==> src/rtl/layer_frame_sched.sv <==
// layer_frame_sched: frame scheduler in front of the per-layer LED output channels.
// Takes the host byte stream for one cube frame and turns each accepted byte into a
// one-cycle write strobe (layer one-hot, LED address, colour lane). Once the whole frame
// is in, it issues a single frame_rdy pulse, never closer than MIN_FRAME_GAP cycles to
// the previous one.
//
// Optional build macro LAYER_FRAME_SCHED_AUTO_REFRESH_EN: while idle, re-issue
// frame_rdy every REFRESH_PERIOD cycles with the stored frame (no writes).
module layer_frame_sched #(
  parameter int unsigned LAYER_CNT      = 8,
  parameter int unsigned LED_CNT        = 64,
  parameter int unsigned BYTES_PER_LED  = 3,
  parameter int unsigned MIN_FRAME_GAP  = 15000,
  parameter int unsigned REFRESH_PERIOD = 2500000
) (
  input  logic                 clk_in,
  input  logic                 rst_in,
  input  logic                 frame_start_in,
  input  logic                 data_valid_in,
  input  logic [7:0]           data_in,
  output logic                 data_rdy_out,
  output logic [LAYER_CNT-1:0] layer_en_out,
  output logic [5:0]           wr_addr_out,
  output logic [3:0]           byte_sel_out,
  output logic [7:0]           byte_data_out,
  output logic                 frame_rdy_out,
  output logic                 busy_out,
  output logic                 abort_err_out
);

  localparam int unsigned     LayerW    = (LAYER_CNT > 1) ? $clog2(LAYER_CNT) : 1;
  localparam logic [LayerW-1:0] LastLayer = LayerW'(LAYER_CNT - 1);
  localparam logic [5:0]      LastLed   = 6'(LED_CNT - 1);
  localparam logic [1:0]      LastByte  = 2'(BYTES_PER_LED - 1);
  localparam logic [15:0]     GapMax    = 16'(MIN_FRAME_GAP);

  typedef enum logic [1:0] {StIdle, StLoad, StWaitGap, StFire} state_e;

  state_e              state_q, state_d;
  logic [1:0]          byte_idx_q, byte_idx_d;
  logic [5:0]          led_q, led_d;
  logic [LayerW-1:0]   layer_q, layer_d;
  logic [15:0]         gap_q, gap_d;
  logic                pending_q, pending_d;
  logic                abort_q, abort_d;
  logic [LAYER_CNT-1:0] layer_en_q, layer_en_d;
  logic [5:0]          wr_addr_q, wr_addr_d;
  logic [3:0]          byte_sel_q, byte_sel_d;
  logic [7:0]          byte_data_q, byte_data_d;

  logic accept;
  logic clr_cnt;
  logic refresh_due;

`ifdef LAYER_FRAME_SCHED_AUTO_REFRESH_EN
  // Counter is loaded with 1 in FIRE, so leaving IDLE at REFRESH_PERIOD-2 lands the next
  // FIRE exactly REFRESH_PERIOD cycles after the previous one (WAIT_GAP + FIRE = 2 cycles).
  localparam int unsigned RefreshTrig = (REFRESH_PERIOD > 2) ? REFRESH_PERIOD - 2 : 0;

  logic [31:0] refresh_q, refresh_d;
  logic        frame_valid_q, frame_valid_d;

  // Refresh counter: cycles since the last frame_rdy, counted while idle.
  always_comb begin
    refresh_d     = refresh_q;
    frame_valid_d = frame_valid_q;
    if (state_q == StFire) begin
      refresh_d     = 32'd1;
      frame_valid_d = 1'b1;
    end else if (state_q == StIdle && refresh_q < RefreshTrig) begin
      refresh_d = refresh_q + 32'd1;
    end
  end

  // Only refresh once a frame has actually been latched into the layers.
  assign refresh_due = frame_valid_q && (refresh_q >= RefreshTrig);

  // Refresh state registers.
  always_ff @(posedge clk_in or posedge rst_in) begin
    if (rst_in) begin
      refresh_q     <= 32'd0;
      frame_valid_q <= 1'b0;
    end else begin
      refresh_q     <= refresh_d;
      frame_valid_q <= frame_valid_d;
    end
  end
`else
  assign refresh_due = 1'b0;
`endif

  // Next-state logic: FSM transitions, byte/LED/layer counters, pending start, abort flag.
  always_comb begin
    state_d    = state_q;
    byte_idx_d = byte_idx_q;
    led_d      = led_q;
    layer_d    = layer_q;
    pending_d  = pending_q;
    abort_d    = abort_q;
    accept     = 1'b0;
    clr_cnt    = 1'b0;

    unique case (state_q)
      StIdle: begin
        // A start arriving together with a refresh request wins.
        if (frame_start_in) begin
          state_d = StLoad;
          clr_cnt = 1'b1;
        end else if (refresh_due) begin
          state_d = StWaitGap;
        end
      end

      StLoad: begin
        if (frame_start_in) begin
          // Restart: any byte handshaken this cycle is dropped.
          clr_cnt = 1'b1;
          if (byte_idx_q != 2'd0 || led_q != 6'd0 || layer_q != '0) begin
            abort_d = 1'b1;
          end
        end else if (data_valid_in) begin
          accept = 1'b1;
          if (byte_idx_q == LastByte) begin
            byte_idx_d = 2'd0;
            if (led_q == LastLed) begin
              led_d = 6'd0;
              if (layer_q == LastLayer) begin
                state_d = StWaitGap;
              end else begin
                layer_d = layer_q + LayerW'(1);
              end
            end else begin
              led_d = led_q + 6'd1;
            end
          end else begin
            byte_idx_d = byte_idx_q + 2'd1;
          end
        end
      end

      StWaitGap: begin
        if (frame_start_in) begin
          pending_d = 1'b1;
        end
        if (gap_q >= GapMax) begin
          state_d = StFire;
        end
      end

      StFire: begin
        // Starts seen during WAIT_GAP or FIRE collapse into one new load.
        if (pending_q || frame_start_in) begin
          state_d   = StLoad;
          clr_cnt   = 1'b1;
          pending_d = 1'b0;
        end else begin
          state_d = StIdle;
        end
      end

      default: state_d = StIdle;
    endcase

    if (clr_cnt) begin
      byte_idx_d = 2'd0;
      led_d      = 6'd0;
      layer_d    = '0;
    end
  end

  // Gap timer: cleared on each frame_rdy, then counts up and saturates at the minimum gap.
  always_comb begin
    if (state_q == StFire) begin
      gap_d = 16'd0;
    end else if (gap_q >= GapMax) begin
      gap_d = GapMax;
    end else begin
      gap_d = gap_q + 16'd1;
    end
  end

  // Write strobe for an accepted byte; address, lane and data hold between strobes.
  always_comb begin
    layer_en_d  = '0;
    wr_addr_d   = wr_addr_q;
    byte_sel_d  = byte_sel_q;
    byte_data_d = byte_data_q;
    if (accept) begin
      layer_en_d  = LAYER_CNT'(1) << layer_q;
      wr_addr_d   = led_q;
      byte_sel_d  = 4'd1 << byte_idx_q;
      byte_data_d = data_in;
    end
  end

  // State and datapath registers; reset also kills any in-flight strobe.
  always_ff @(posedge clk_in or posedge rst_in) begin
    if (rst_in) begin
      state_q     <= StIdle;
      byte_idx_q  <= 2'd0;
      led_q       <= 6'd0;
      layer_q     <= '0;
      gap_q       <= GapMax;
      pending_q   <= 1'b0;
      abort_q     <= 1'b0;
      layer_en_q  <= '0;
      wr_addr_q   <= 6'd0;
      byte_sel_q  <= 4'd0;
      byte_data_q <= 8'd0;
    end else begin
      state_q     <= state_d;
      byte_idx_q  <= byte_idx_d;
      led_q       <= led_d;
      layer_q     <= layer_d;
      gap_q       <= gap_d;
      pending_q   <= pending_d;
      abort_q     <= abort_d;
      layer_en_q  <= layer_en_d;
      wr_addr_q   <= wr_addr_d;
      byte_sel_q  <= byte_sel_d;
      byte_data_q <= byte_data_d;
    end
  end

  // Decoded status outputs; data_rdy drops in the same cycle LOAD is left.
  always_comb begin
    data_rdy_out  = (state_q == StLoad);
    frame_rdy_out = (state_q == StFire);
    busy_out      = (state_q != StIdle);
    abort_err_out = abort_q;
    layer_en_out  = layer_en_q;
    wr_addr_out   = wr_addr_q;
    byte_sel_out  = byte_sel_q;
    byte_data_out = byte_data_q;
  end

endmodule

==> config.mk <==
export PLATFORM = ihp-sg13g2
export DESIGN_NAME = layer_frame_sched
export DESIGN_NICKNAME = d
export VERILOG_FILES = /design/src/rtl/layer_frame_sched.sv
export SDC_FILE = /design/constraint.sdc
export NUM_CORES = 1
export LEC_CHECK = 0
export ABC_AREA = 1
export BUFFER_PORTS_ARGS = -buffer_cell sg13g2_buf_2
export CAP_MARGIN = 30
export CORE_ASPECT_RATIO = 0.75
export CORE_UTILIZATION = 35
export CTS_CLUSTER_SIZE = 6
export DETAILED_ROUTE_END_ITERATION = 6
export PLACE_DENSITY_LB_ADDON = 0.12
export SETUP_SLACK_MARGIN = 0.3
export SLEW_MARGIN = 40
export SYNTH_ARGS = -nofsm -noshare
export SYNTH_HDL_FRONTEND = slang
export SYNTH_SLANG_ARGS = --single-unit
==> constraint.sdc <==
create_clock -name clk_in -period 1.49 [get_ports clk_in]
set_input_delay 0.0745 -clock clk_in [delete_from_list [all_inputs] [get_ports clk_in]]
set_output_delay 0.0745 -clock clk_in [all_outputs]
set_load 0.01 [all_outputs]
Word level (Yosys, flattened, before mapping):

Index checks and enable logic that the tools add are counted.

* RAM bits: 0
* output and inout bits: 30
* latch bits: 0
* bits in registers: 57
* memories kept: 0
* bits in read-only memories: 0
* logic and storage cells: 94

* bitwise logic cells: 0
* multipliers: 0
* order comparisons: 1
* divide/modulo/power cells: 0
* shift-type cells: 2
* eq/ne operators: 17
* add/subtract/negate cells: 4
* multiplexer cells: 39
* reduce and logical (&&, ||, !) cells: 20

Operators by type and width (number)
* $mux W6: 6
* $mux W16: 2
* $mux W2: 12
* $mux W3: 7
* $add A16 B1 Y16 const B: 1
* $ge A16 B14 Y1 const B: 1
* $reduce_bool A2 Y1: 7
* $ne A2 B2 Y1 const B: 6
* $ne A2 B1 Y1 const B: 5
* $reduce_and A3 Y1: 3
* $mux W1: 8
* $mux W8: 1
* $pmux W2 S4: 1
* $shl A1 B3 Y8 const A: 1
* $reduce_and A7 Y1: 1
* $add A6 B1 Y6 const B: 1
* $eq A2 B2 Y1 const B: 3
* $eq A6 B6 Y1 const B: 1
* $reduce_and A6 Y1: 1
* $reduce_bool A6 Y1: 1
* $pmux W1 S2: 2
* $reduce_and A4 Y1: 1
* $shl A1 B2 Y4 const A: 1
* $add A3 B1 Y3 const B: 1
* other kinds (7): 9

Depth between registers and ports, before layout:

Gate-level depths: netlist of the first run.

* word-level depth: 8
* depth in mapped cells: 10

Least setup slack after synthesis of the first run:

No wires, ideal clock.

* path type: reg-to-reg
* from: reg gap_q[0]
* to: reg gap_q[12]
* cell stages (with the launch flop): 9
* library setup time: 121 ps
* path buffers: 0
* slack: 262 ps
* data required time: 1369 ps
* arrival: 1107 ps
* cell sequence: dfrbpq_1 nand3_1 nor3_2 nand4_1 nor3_2 nand3_1 nand2_1 nand2_2 nand2_2

* cells in the longest elaborated chain, start to end: 3
* elaborated cells between the ends (all ways): 4
* classes of those cells: 1 x add/sub; 1 x order compare; 2 x mux

RTL lines
* start: declaration: line 43 `logic [15:0] gap_q, gap_d;`
* start signal: assignment: line 203 `gap_q <= GapMax;`
* start signal: assignment: line 215 `gap_q <= gap_d;`
* $add A16 B1 Y16 / $ge A16 B14 Y1 (equally long branches): line 178, 175
* $mux W16 (*): line 175 `end else if (gap_q >= GapMax) begin`
* $mux W16 (*): line 173 `if (state_q == StFire) begin`

Every way passes the cells marked *; elsewhere a longest branch is shown, timed or not.
A chain may end at the register's enable or synchronous reset.

Final worst setup path of the first run:

* from: reg gap_q[1]
* to: reg gap_q[9]

The elaborated chain is that of the path after synthesis.

==> run_results.csv, run 1 <==
group,metric,value,unit
clock_tree,cts_num_sinks,55,
yosys,avgSynthCellArea,18.2,um^2
clock_tree,clockBufferDepth,2,
timing,setup_violations,0,
worst_setup_path,crit_path_start_kind,"flop",
worst_setup_path,crit_fanout,4,
min_path,holdCritPathClass,"in -> reg",
timing,post-route-period-util,0.802,
clock_tree,clkTransAtPathRegs,0.05,ns
yosys,synthFlopType,"dfrbpq_1",
layout,fin_nets,325,
timing,post-route-min-period,1.19,ns
worst_setup_path,crit_buf_inv,4,
worst_setup_path,cp_cell_sequence,"nand3_1 > nor3_2 > nand4_1 > buf_2 > buf_1 > buf_1 > buf_1 > xnor2_1 > a21o_1",
timing,drv_fanout,0,
placement,port_buffers,41,
die,die_w,162,um
worst_setup_path,timing.rr.start,"gap_q[1]$_DFF_PP0_",
yosys,synth_area,0.00426,mm^2
layout,layout-drive-gt1-share,0.242,
die,rows,24,
worst_setup_path,max_stage_delay,0.20,ns
timing,timing.final.hold_violations,0,
yosys,ys_ff_latch,55,
layout,syn2layout_area_growth,19.8,%
yosys,syn_nets,246,
yosys,ys_types,21,
timing,whs,0.0257,ns
worst_setup_path,worst-path-stages,9,
flow_run,maxCapViolCount,0,
drt,ant_nets,0,
drt,vias_per_cell,5.58,
die,core-area,0.0115,mm^2
global_routing,grt_max_degree,9,
timing,fin_tns_setup,0,ns
yosys,yosys_warnings,1,
global_routing,overflow,0,
timing,fmax,0.837,GHz
drt,wirelength,7.27,mm
yosys,synth_top_area_cell,"dfrbpq_1",
yosys,synth.most_common_cell,"dfrbpq_1",
yosys,yosysSeqAreaShare,0.632,
run_status,status,"finished, final reports clean",
worst_setup_path,r2r-end,"gap_q[9]$_DFF_PP1_",
clock_tree,htree_levels,3,
clock_tree,cts_tree,"done",
power,cellPowerDensity,770,mW/mm^2
worst_setup_path,crit_path_top_delay_cell,"dfrbpq_2",
worst_setup_path,cp.arrival,1.32,ns
worst_setup_path,crit_top_cell,"buf_1",
worst_setup_path,rr_worst_depth,9,
worst_setup_path,path_class,"reg -> reg",
worst_setup_path,crit_start,"gap_q[1]$_DFF_PP0_",
drt,vias,1775,
global_routing,grt_pass1_vias,1882,
worst_setup_path,timing.critical_path.to,"gap_q[9]$_DFF_PP1_",
worst_setup_path,rrSetupSlack,0.30,ns
drt,drt-initial-drc-count,36,
die,io-pin-count,42,
placement,place_hpwl,5.38,mm
yosys,synth_top_area_share,0.632,
layout,num-fill-cells,711,
timing,grt_setup_unrepaired,"yes",
clock_tree,cts_root_buf,"buf_4",
timing,final_max_slew_viol_count,0,
timing,worst_pin_slew,0.228,ns
die,initial_core_util,0.371,
clock_tree,insertion_delay,0.24,ns
die,dieArea,0.0212,mm^2
die,die_y,131,um
global_routing,antenna_found_initial,0,
layout,antenna_cells,0,
drt,metal2_length,3.62,mm
clock_tree,cts_made_buffers,9,
drt,dr_wl_metal4,57,um
drt,wl_per_cell,22.9,um
placement,gp_congestion,0.465,
worst_setup_path,crit_path_end_kind,"flop",
yosys,yosys-top-cells-area,"dfrbpq_1, nand2_1, nor2_1, inv_1, nor3_1",
global_routing,grt_usage,0.0479,
worst_setup_path,required,1.61,ns
timing,skew,0.0111,ns
drt,dr_wl_metal3,3.60,mm
timing,slew_headroom,0.909,
power,leakage,419,nW
worst_setup_path,crit_family,"simple AND/OR/NAND/NOR gates",
yosys,syn_inst,234,
yosys,synth_top_cells_by_count,"dfrbpq_1, inv_1, nand2_1",
power,vdd_drop_max,0.00804,V
drt,first_pass_iters,4,
die,nWellTaps,0,
min_path,whs_path_depth,2,
drt,drc,0,
global_routing,grt_pass1_wl,11.4,mm
state kept, by name, indices dropped and copies added (netlist names):
name and count:
gap_q 14, byte_data_out 8, layer_en_out 8, led_q 6, wr_addr_out 6, byte_sel_out 4
layer_q 3, byte_idx_q 2, state_q 2, abort_err_out 1, pending_q 1
through the flow:
stage / instances / area (um^2) / utilization / power, mW / setup WS, ns
CTS: 308 / 4980 / 0.433 / 3.92 / 0.304
global route: 318 / 5110 / 0.444 / 4.15 / 0.152
floorplan: 234 / 4270 / - / 2.99 / 0.274
global placement: 289 / 4750 / 0.413 / 3.33 / 0.153
finish: 318 / 5110 / 0.444 / 3.93 / 0.295
detailed placement: 289 / 4750 / 0.413 / 3.32 / 0.178
routing by layer:
layer   vias up  track usage  part of all wire
Metal1      974            -                 -
Metal2      791        0.104              0.50
Metal3       10       0.0885              0.50
Metal4        0            0            0.0078
Metal5        -            0                 0
worst min-delay path by stage:
stage / start / end / slack [ns]
after floorplan: frame_start_in / pending_q$_DFFE_PP0P_ / 0.17
after detailed placement: gap_q[0]$_DFF_PP0_ / gap_q[0]$_DFF_PP0_ / 0.26
after global routing: data_in[6] / byte_data_out[6]$_DFFE_PP0P_ / 0.001
after CTS: data_in[6] / byte_data_out[6]$_DFFE_PP0P_ / 0.007
after global placement: gap_q[0]$_DFF_PP0_ / gap_q[0]$_DFF_PP0_ / 0.26
final: data_in[6] / byte_data_out[6]$_DFFE_PP0P_ / 0.03
area by class of cell:
type / count / area, um^2 / area share
Clock buffer: 15 / 174 / 0.0341
Clock inverter: 1 / 5.44 / 0.00107
Inverter: 34 / 189 / 0.0369
Sequential cell: 55 / 2700 / 0.529
Timing Repair Buffer: 70 / 617 / 0.121
Multi-Input combinational cell: 143 / 1420 / 0.279
cell usage in the layout, fill, tap and decap left out, types with 2 or more instances in the layout:
| cell type | netlist | routed |
|---|---|---|
| nor2_2 | 0 | 4 |
| nand2_2 | 3 | 6 |
| buf_4 | 0 | 11 |
| a21oi_1 | 12 | 11 |
| nand2_1 | 27 | 24 |
| buf_1 | 2 | 30 |
| dfrbpq_1 | 55 | 52 |
| inv_2 | 0 | 2 |
| nor3_2 | 2 | 5 |
| buf_2 | 0 | 43 |
| xnor2_1 | 4 | 4 |
| dfrbpq_2 | 0 | 3 |
| nand2b_1 | 2 | 2 |
| nor4_1 | 3 | 3 |
| mux2_1 | 9 | 9 |
| nor3_1 | 20 | 17 |
| nand3_1 | 9 | 9 |
| nor2_1 | 26 | 22 |
| inv_1 | 34 | 33 |
| o21ai_1 | 11 | 11 |
| a21o_1 | 8 | 8 |
| nor2b_1 | 2 | 2 |
kinds of logic after synthesis:
kind of cell,count (synthesis),share of synthesized area
xor+xnor,4,0.0136
simple gates,99,0.196
mux,9,0.0383
compound gates,31,0.0728
flops,55,0.632
buf+inv,36,0.0468
where the power goes:
group	switching, mW	internal (mW)
clock	0.319	0.270
sequential	0.108	2.43
combinational	0.423	0.376
total	0.851	3.08
what timing repair did:
| action | CTS | global route |
|---|---|---|
| gates cloned | 0 | 0 |
| gates resized for setup | 5 | 14 |
| hold buffers | 0 | 0 |
| setup buffers | 3 | 10 |
| endpoints found under the setup margin | 19 | 28 |
| pin swaps | 3 | 9 |
worst reg2reg max path: cells and delay by family (launching register included):
family | cells | stage delay (ns)
xor+xnor | 1 | 0.09
simple gates | 3 | 0.36
buf+inv | 4 | 0.32
flops | 1 | 0.20
compound gates | 1 | 0.12
(Power assumes the default switching activity.)
==> run 2, diff against run 1 <==
Settings changed: ABC_AREA 1 to 0.
Clock period 1.49 ns to 1.15 ns, I/O delays scaled along.
==> run 2 against run 1 <==
Against the previous run:
- cell area up 21%
- die area grew 4.7%
- via count rose by 19%
- first-iteration DRC count grew 120%
- power decreased by 6.9%
- setup slack worse by 0.16 ns
- clock skew rose by 0.0030 ns
- critical path type unchanged
==> run_results.csv, run 2 <==
group,metric,value,unit
worst_setup_path,worst-path-stages,6,
clock_tree,clockBufferDepth,2,
drt,drc,0,
power,cellPowerDensity,592,mW/mm^2
drt,vias_per_cell,5.75,
drt,wl_per_cell,24.9,um
layout,syn2layout_area_growth,36.5,%
global_routing,grt_max_degree,9,
die,rows,25,
worst_setup_path,required,1.27,ns
layout,layout_common_cells,"buf_1, buf_2, dfrbpq_1, mux2_1, dfrbpq_2",
timing,timing.final.hold_violations,0,
placement,port_buffers,41,
timing,fmax,0.982,GHz
clock_tree,cts_root_buf,"buf_4",
flow_run,maxCapViolCount,0,
global_routing,overflow,0,
yosys,synth_top_cells_by_count,"dfrbpq_1, nor2_1, mux2_1",
run_status,status,"finished, final reports clean",
drt,vias,2111,
drt,drt-initial-drc-count,78,
power,pwr-share-comb,0.069,
worst_setup_path,crit_path_end_kind,"flop",
power,vdd_drop_max,0.00707,V
timing,worst_pin_slew,0.191,ns
timing,slew_headroom,0.924,
yosys,yosys_warnings,1,
clock_tree,cts_tree,"done",
worst_setup_path,crit_path_top_delay_cell,"dfrbpq_2",
die,nWellTaps,0,
layout,largest_reg_flops,14,
yosys,synth.most_common_cell,"dfrbpq_1",
yosys,ys_ff_latch,55,
clock_tree,htree_levels,3,
worst_setup_path,crit_path_start_kind,"flop",
worst_setup_path,cp.arrival,1.14,ns
timing,grt_setup_unrepaired,"yes",
yosys,synth_top_area_cell,"dfrbpq_1",
timing,post-route-min-period,1.02,ns
placement,gp_congestion,0.508,
clock_tree,clkTransAtPathRegs,0.06,ns
power,power_frac_clock,0.215,
timing,drv_fanout,0,
worst_setup_path,path_class,"reg -> reg",
worst_setup_path,rrSetupSlack,0.13,ns
timing,fin_tns_setup,0,ns
drt,ant_nets,0,
yosys,synth_compound_area_frac,0.0789,
worst_setup_path,r2r-end,"layer_q[2]$_DFFE_PP0P_",
yosys,syn_inst,229,
yosys,synth_mux_area_frac,0.0601,
clock_tree,cts_num_sinks,55,
die,die_w,166,um
yosys,yosys.area_share.simple,0.194,
timing,post-route-period-util,0.886,
power,seq_power_share,0.716,
die,dieArea,0.0222,mm^2
global_routing,grt_pass1_vias,2311,
timing,setup_violations,0,
worst_setup_path,timing.critical_path.to,"layer_q[2]$_DFFE_PP0P_",
worst_setup_path,cp_cell_sequence,"nand3b_1 > buf_4 > nor4_2 > nand3_1 > buf_1 > a21oi_1",
power,power,3.66,mW
layout,largest_register,"gap_q",
yosys,avgSynthCellArea,19.8,um^2
layout,layout-drive-gt1-share,0.360,
die,io-pin-count,42,
worst_setup_path,crit_family,"simple AND/OR/NAND/NOR gates",
die,die_y,134,um
power,p_switching,0.568,mW
layout,antenna_cells,0,
timing,final_max_slew_viol_count,0,
power,power.internal,3.09,mW
yosys,synthFlopType,"dfrbpq_1",
yosys,ys_types,31,
drt,wirelength,9.12,mm
yosys,yosysSeqAreaShare,0.595,
clock_tree,cts_made_buffers,9,
global_routing,grt_pass1_wl,14.3,mm
layout,mostFrequentLayoutCell,"buf_1",
worst_setup_path,crit_fanout,5,
die,core-area,0.0124,mm^2
yosys,yosys-top-cells-area,"dfrbpq_1, mux2_1, xnor2_1, nor3_1, nor2_1",
drt,first_pass_iters,4,
worst_setup_path,max_stage_delay,0.20,ns
placement,place_hpwl,5.99,mm
yosys,synth_comb_area_leader,"simple AND/OR/NAND/NOR gates",
min_path,holdCritPathClass,"in -> async",
worst_setup_path,crit_buf_inv,2,
yosys,synthXorXnorAreaFrac,0.0385,
yosys,syn_nets,241,
layout,fin_nets,374,
global_routing,antenna_found_initial,0,
worst_setup_path,timing.rr.start,"state_q[1]$_DFFE_PP0P_",
yosys,synth_area,0.00453,mm^2
timing,skew,0.0141,ns
worst_setup_path,rr_worst_depth,6,
worst_setup_path,crit_start,"state_q[1]$_DFFE_PP0P_",
die,initial_core_util,0.366,
global_routing,grt_usage,0.0566,
clock_tree,insertion_delay,0.24,ns
yosys,synth_top_area_share,0.595,
power,switching_share,0.155,
power,leakage,421,nW
==> run 2: cell types whose count changed in the layout (fill, tap and decap cells not counted), sizes merged, moves of 6 or more <==
| cell | change |
|---|---|
| mux2 | +6 |
| nor3 | -9 |
| inv | -24 |
| nand2b | +6 |
| nand2 | -18 |
| dlygate4sd3 | +8 |
| nor2 | -9 |
| buf | +54 |
==> run 2: cells by family after synthesis <==
logic type,after synthesis
muxes,15
and+or+nand+nor,92
AOI/OAI and AO/OA,35
buffers and inverters,20
xor gates and xnor gates,12
DFF,55
==> run 2: what timing repair did <==
action                                 CTS  global route
setup buffers                           36            11
setup endpoints to repair               57            57
gates resized for setup                 58            13
hold buffers                             8             0
endpoints found under the hold margin    8             0
pin swaps                               33            23
==> run 2: power by group through the flow <==
| stage | combinational [mW] | clock, mW | sequential (mW) |
|---|---|---|---|
| global route | 0.273 | 0.877 | 2.62 |
| detailed placement | 0.198 | 0 | 2.66 |
| finish | 0.252 | 0.789 | 2.62 |
| CTS | 0.244 | 0.803 | 2.62 |
| floorplan | 0.0937 | 0 | 2.67 |
| global placement | 0.196 | 0 | 2.66 |
==> run 2: how the worst min path moves through the flow <==
stage                                         to        from
floorplan           byte_data_out[0]$_DFFE_PP0P_  data_in[0]
global placement    byte_data_out[7]$_DFFE_PP0P_  data_in[7]
detailed placement  byte_data_out[5]$_DFFE_PP0P_  data_in[5]
CTS                 byte_data_out[5]$_DFFE_PP0P_      rst_in
global route        byte_data_out[5]$_DFFE_PP0P_      rst_in
finish              byte_data_out[6]$_DFFE_PP0P_      rst_in
==> run 2: final cells by class <==
cell class | instances | area, um^2
timing repair buffer | 132 | 1340
clock buffer | 15 | 174
sequential | 55 | 2720
fill | 731 | 6200
clock inverter | 1 | 5.44
multi-input combinational | 154 | 1880
inverter | 10 | 61.7
==> run 2: metal layers <==
metal / track usage / vias up / wire length, um
Metal5: 0 / - / 0
Metal4: 0 / 0 / 124
Metal1: - / 1121 / -
Metal3: 0.105 / 26 / 4540
Metal2: 0.124 / 964 / 4460
==> run 2: worst reg2reg max path, delay by kind of cell (launching register included) <==
| family | cells | stage delay (ns) |
|---|---|---|
| AND/OR/NAND/NOR | 3 | 0.44 |
| buffers and inverters | 2 | 0.21 |
| flip-flops | 1 | 0.20 |
| AO/OA/AOI/OAI | 1 | 0.06 |
==> run 2: metrics by stage <==
stage	cells	instance area (um^2)	utilization	setup WS, ns	hold WS (ns)
global placement	296	5150	0.416	0.0614	0.246
CTS	356	6030	0.487	0.176	0.0516
global route	367	6180	0.499	0.0580	0.0466
floorplan	229	4650	-	0.0543	0.187
finish	367	6180	0.499	0.132	0.0674
detailed placement	296	5150	0.416	0.0505	0.247
==> run 3, diff against run 2 <==
Clock period 1.15 ns to 0.9 ns, I/O delays scaled along.
==> run 3 against run 2 <==
Against the previous run:
- the run now ends with setup timing unresolved
- clock power increased by 25%
- setup slack worse by 0.23 ns
- worst hold slack improved by 0.027 ns
- cell area increased by 4.8%
- combinational power grew 32%
- routed wire length decreased by 3.8%
- via count rose by 2.1%
- sequential share of layout area fell by 2.0 points
- sequential power rose by 28%
- die area unchanged
- utilization up 2.4 points
- largest cell class unchanged
==> run_results.csv, run 3 (same netlist as run 2, synthesis figures left out) <==
group,metric,value,unit
layout,mostFrequentLayoutCell,"buf_1",
timing,skew,0.00996,ns
placement,port_buffers,41,
clock_tree,insertion_delay,0.24,ns
timing,grt_setup_unrepaired,"yes",
die,dieArea,0.0222,mm^2
global_routing,grtUsagemetal4,0,
drt,vias_per_cell,5.50,
power,leakage,414,nW
drt,ant_nets,0,
worst_setup_path,rr_worst_depth,6,
drt,wirelength,8.78,mm
clock_tree,cts_num_sinks,55,
die,die_y,134,um
placement,place_hpwl,6.37,mm
global_routing,grt_max_degree,9,
drt,first_pass_iters,4,
global_routing,grt_pass1_wl,13.9,mm
layout,antenna_cells,0,
power,vdd_drop_max,0.00823,V
layout,largest_register,"gap_q",
global_routing,grt.metal3_usage,0.0984,
flow_run,maxCapViolCount,0,
timing,final_max_slew_viol_count,0,
clock_tree,clkTransAtPathRegs,0.06,ns
min_path,whs_path_depth,3,
timing,post-route-min-period,1.00,ns
timing,worst_pin_slew,0.249,ns
layout,layout_common_cells,"buf_1, buf_2, dfrbpq_1, buf_8",
clock_tree,htree_levels,3,
worst_setup_path,crit_path_start_kind,"flop",
placement,dp_cells,325,
drt,drc,0,
worst_setup_path,crit_path_top_delay_cell,"dfrbpq_2",
run_status,violations,"setup timing",
timing,timing.final.hold_violations,0,
clock_tree,cts_root_buf,"buf_4",
layout,largest_reg_flops,14,
die,core-area,0.0124,mm^2
min_path,holdCritPathClass,"in -> reg",
clock_tree,clockBufferDepth,2,
layout,stdcell_count,392,
layout,fin_nets,399,
layout,syn2layout_area_growth,43.1,%
worst_setup_path,crit_fanout,4,
run_status,status,"complete, but fails checks",
worst_setup_path,path_class,"reg -> reg",
global_routing,overflow,0,
die,nWellTaps,0,
global_routing,antenna_found_initial,0,
timing,fin_ws,-0.102,ns
drt,vias,2155,
placement,gp_congestion,0.510,
drt,drt-initial-drc-count,119,
drt,wl_per_cell,22.4,um
worst_setup_path,crit_path_end_kind,"flop",
timing,slew_headroom,0.901,
layout,utilization,0.523,
timing,post-route-period-util,1.11,
timing,setup_violations,51,
global_routing,use_metal2,0.124,
timing,fmax,0.998,GHz
global_routing,grt_pass1_vias,2291,
power,cellPowerDensity,721,mW/mm^2
clock_tree,cts_made_buffers,9,
clock_tree,cts_tree,"done",
die,initial_core_util,0.366,
worst_setup_path,cp_cell_sequence,"nand3b_1 > buf_1 > nor4_2 > buf_2 > and4_1 > nor3_2",
worst_setup_path,required,1.04,ns
timing,drv_fanout,0,
global_routing,grt_usage,0.0549,
worst_setup_path,cp.arrival,1.14,ns
die,die_w,166,um
layout,layout-drive-gt1-share,0.344,
die,io-pin-count,42,
worst_setup_path,max_stage_delay,0.19,ns
global_routing,busiest_layer,"Metal2",
die,rows,25,
-- run 3: critical path: cells and delay by family (launching register included) --
kind                   cells  cell delay [ns]
buffers and inverters      2             0.22
flip-flops                 1             0.19
AND/OR/NAND/NOR            4             0.48
-- run 3: stage by stage --
| stage | area [um^2] | setup TNS (ns) | worst slack [ns] | power, mW | hold slack (ns) |
|---|---|---|---|---|---|
| 6_report | 6480 | -2.15 | -0.102 | 4.67 | 0.0943 |
| 5_1_grt | 6480 | -5.49 | -0.171 | 4.82 | 0.0940 |
| 4_1_cts | 6010 | -2.95 | -0.105 | 4.67 | 0.0696 |
| 3_5_place_dp | 5510 | -3.16 | -0.109 | 3.67 | 0.235 |
| 3_3_place_gp | 5510 | -2.64 | -0.0967 | 3.67 | 0.234 |
| 2_1_floorplan | 4730 | -3.08 | -0.196 | 3.53 | 0.174 |
-- run 3: final timing paths --
check	startpoint	end	slack [ns]
setup reg to reg	state_q[1]$_DFFE_PP0P_	layer_q[0]$_DFFE_PP0P_	-0.10
max in group asynchronous	rst_in	gap_q[13]$_DFF_PP1_	0.56
hold reg to reg	abort_err_out$_DFFE_PP0P_	abort_err_out$_DFFE_PP0P_	0.30
min in group asynchronous	rst_in	layer_q[2]$_DFFE_PP0P_	0.10
hold / removal	frame_start_in	pending_q$_DFFE_PP0P_	0.09
setup / recovery	state_q[1]$_DFFE_PP0P_	layer_q[0]$_DFFE_PP0P_	-0.10
-- run 3: area by class of cell --
type | count | area (um^2)
multi-input cells | 154 | 1870
flip-flops and latches | 55 | 2720
clock inverters | 1 | 5.44
clock buffers | 15 | 174
repair buffers | 157 | 1640
inverters | 10 | 61.7
fillers | 687 | 5900
-- run 3: repair_timing --
item,in CTS,in global routing
pin swaps,12,18
hold buffers,8,0
setup buffers,13,30
endpoints found under the hold margin,8,0
endpoints found under the setup margin,59,77
gates resized for setup,21,38
-- run 3: per-layer routing --
layer	wire, um	up-vias
Metal5	0	-
Metal4	60	0
Metal3	4320	15
Metal2	4400	968
Metal1	-	1172
-- run 3: report_power, final --
part | switching (mW) | total [mW] | internal (mW)
clock | 0.540 | 0.987 | 0.447
sequential | 0.0230 | 3.35 | 3.33
combinational | 0.144 | 0.333 | 0.189
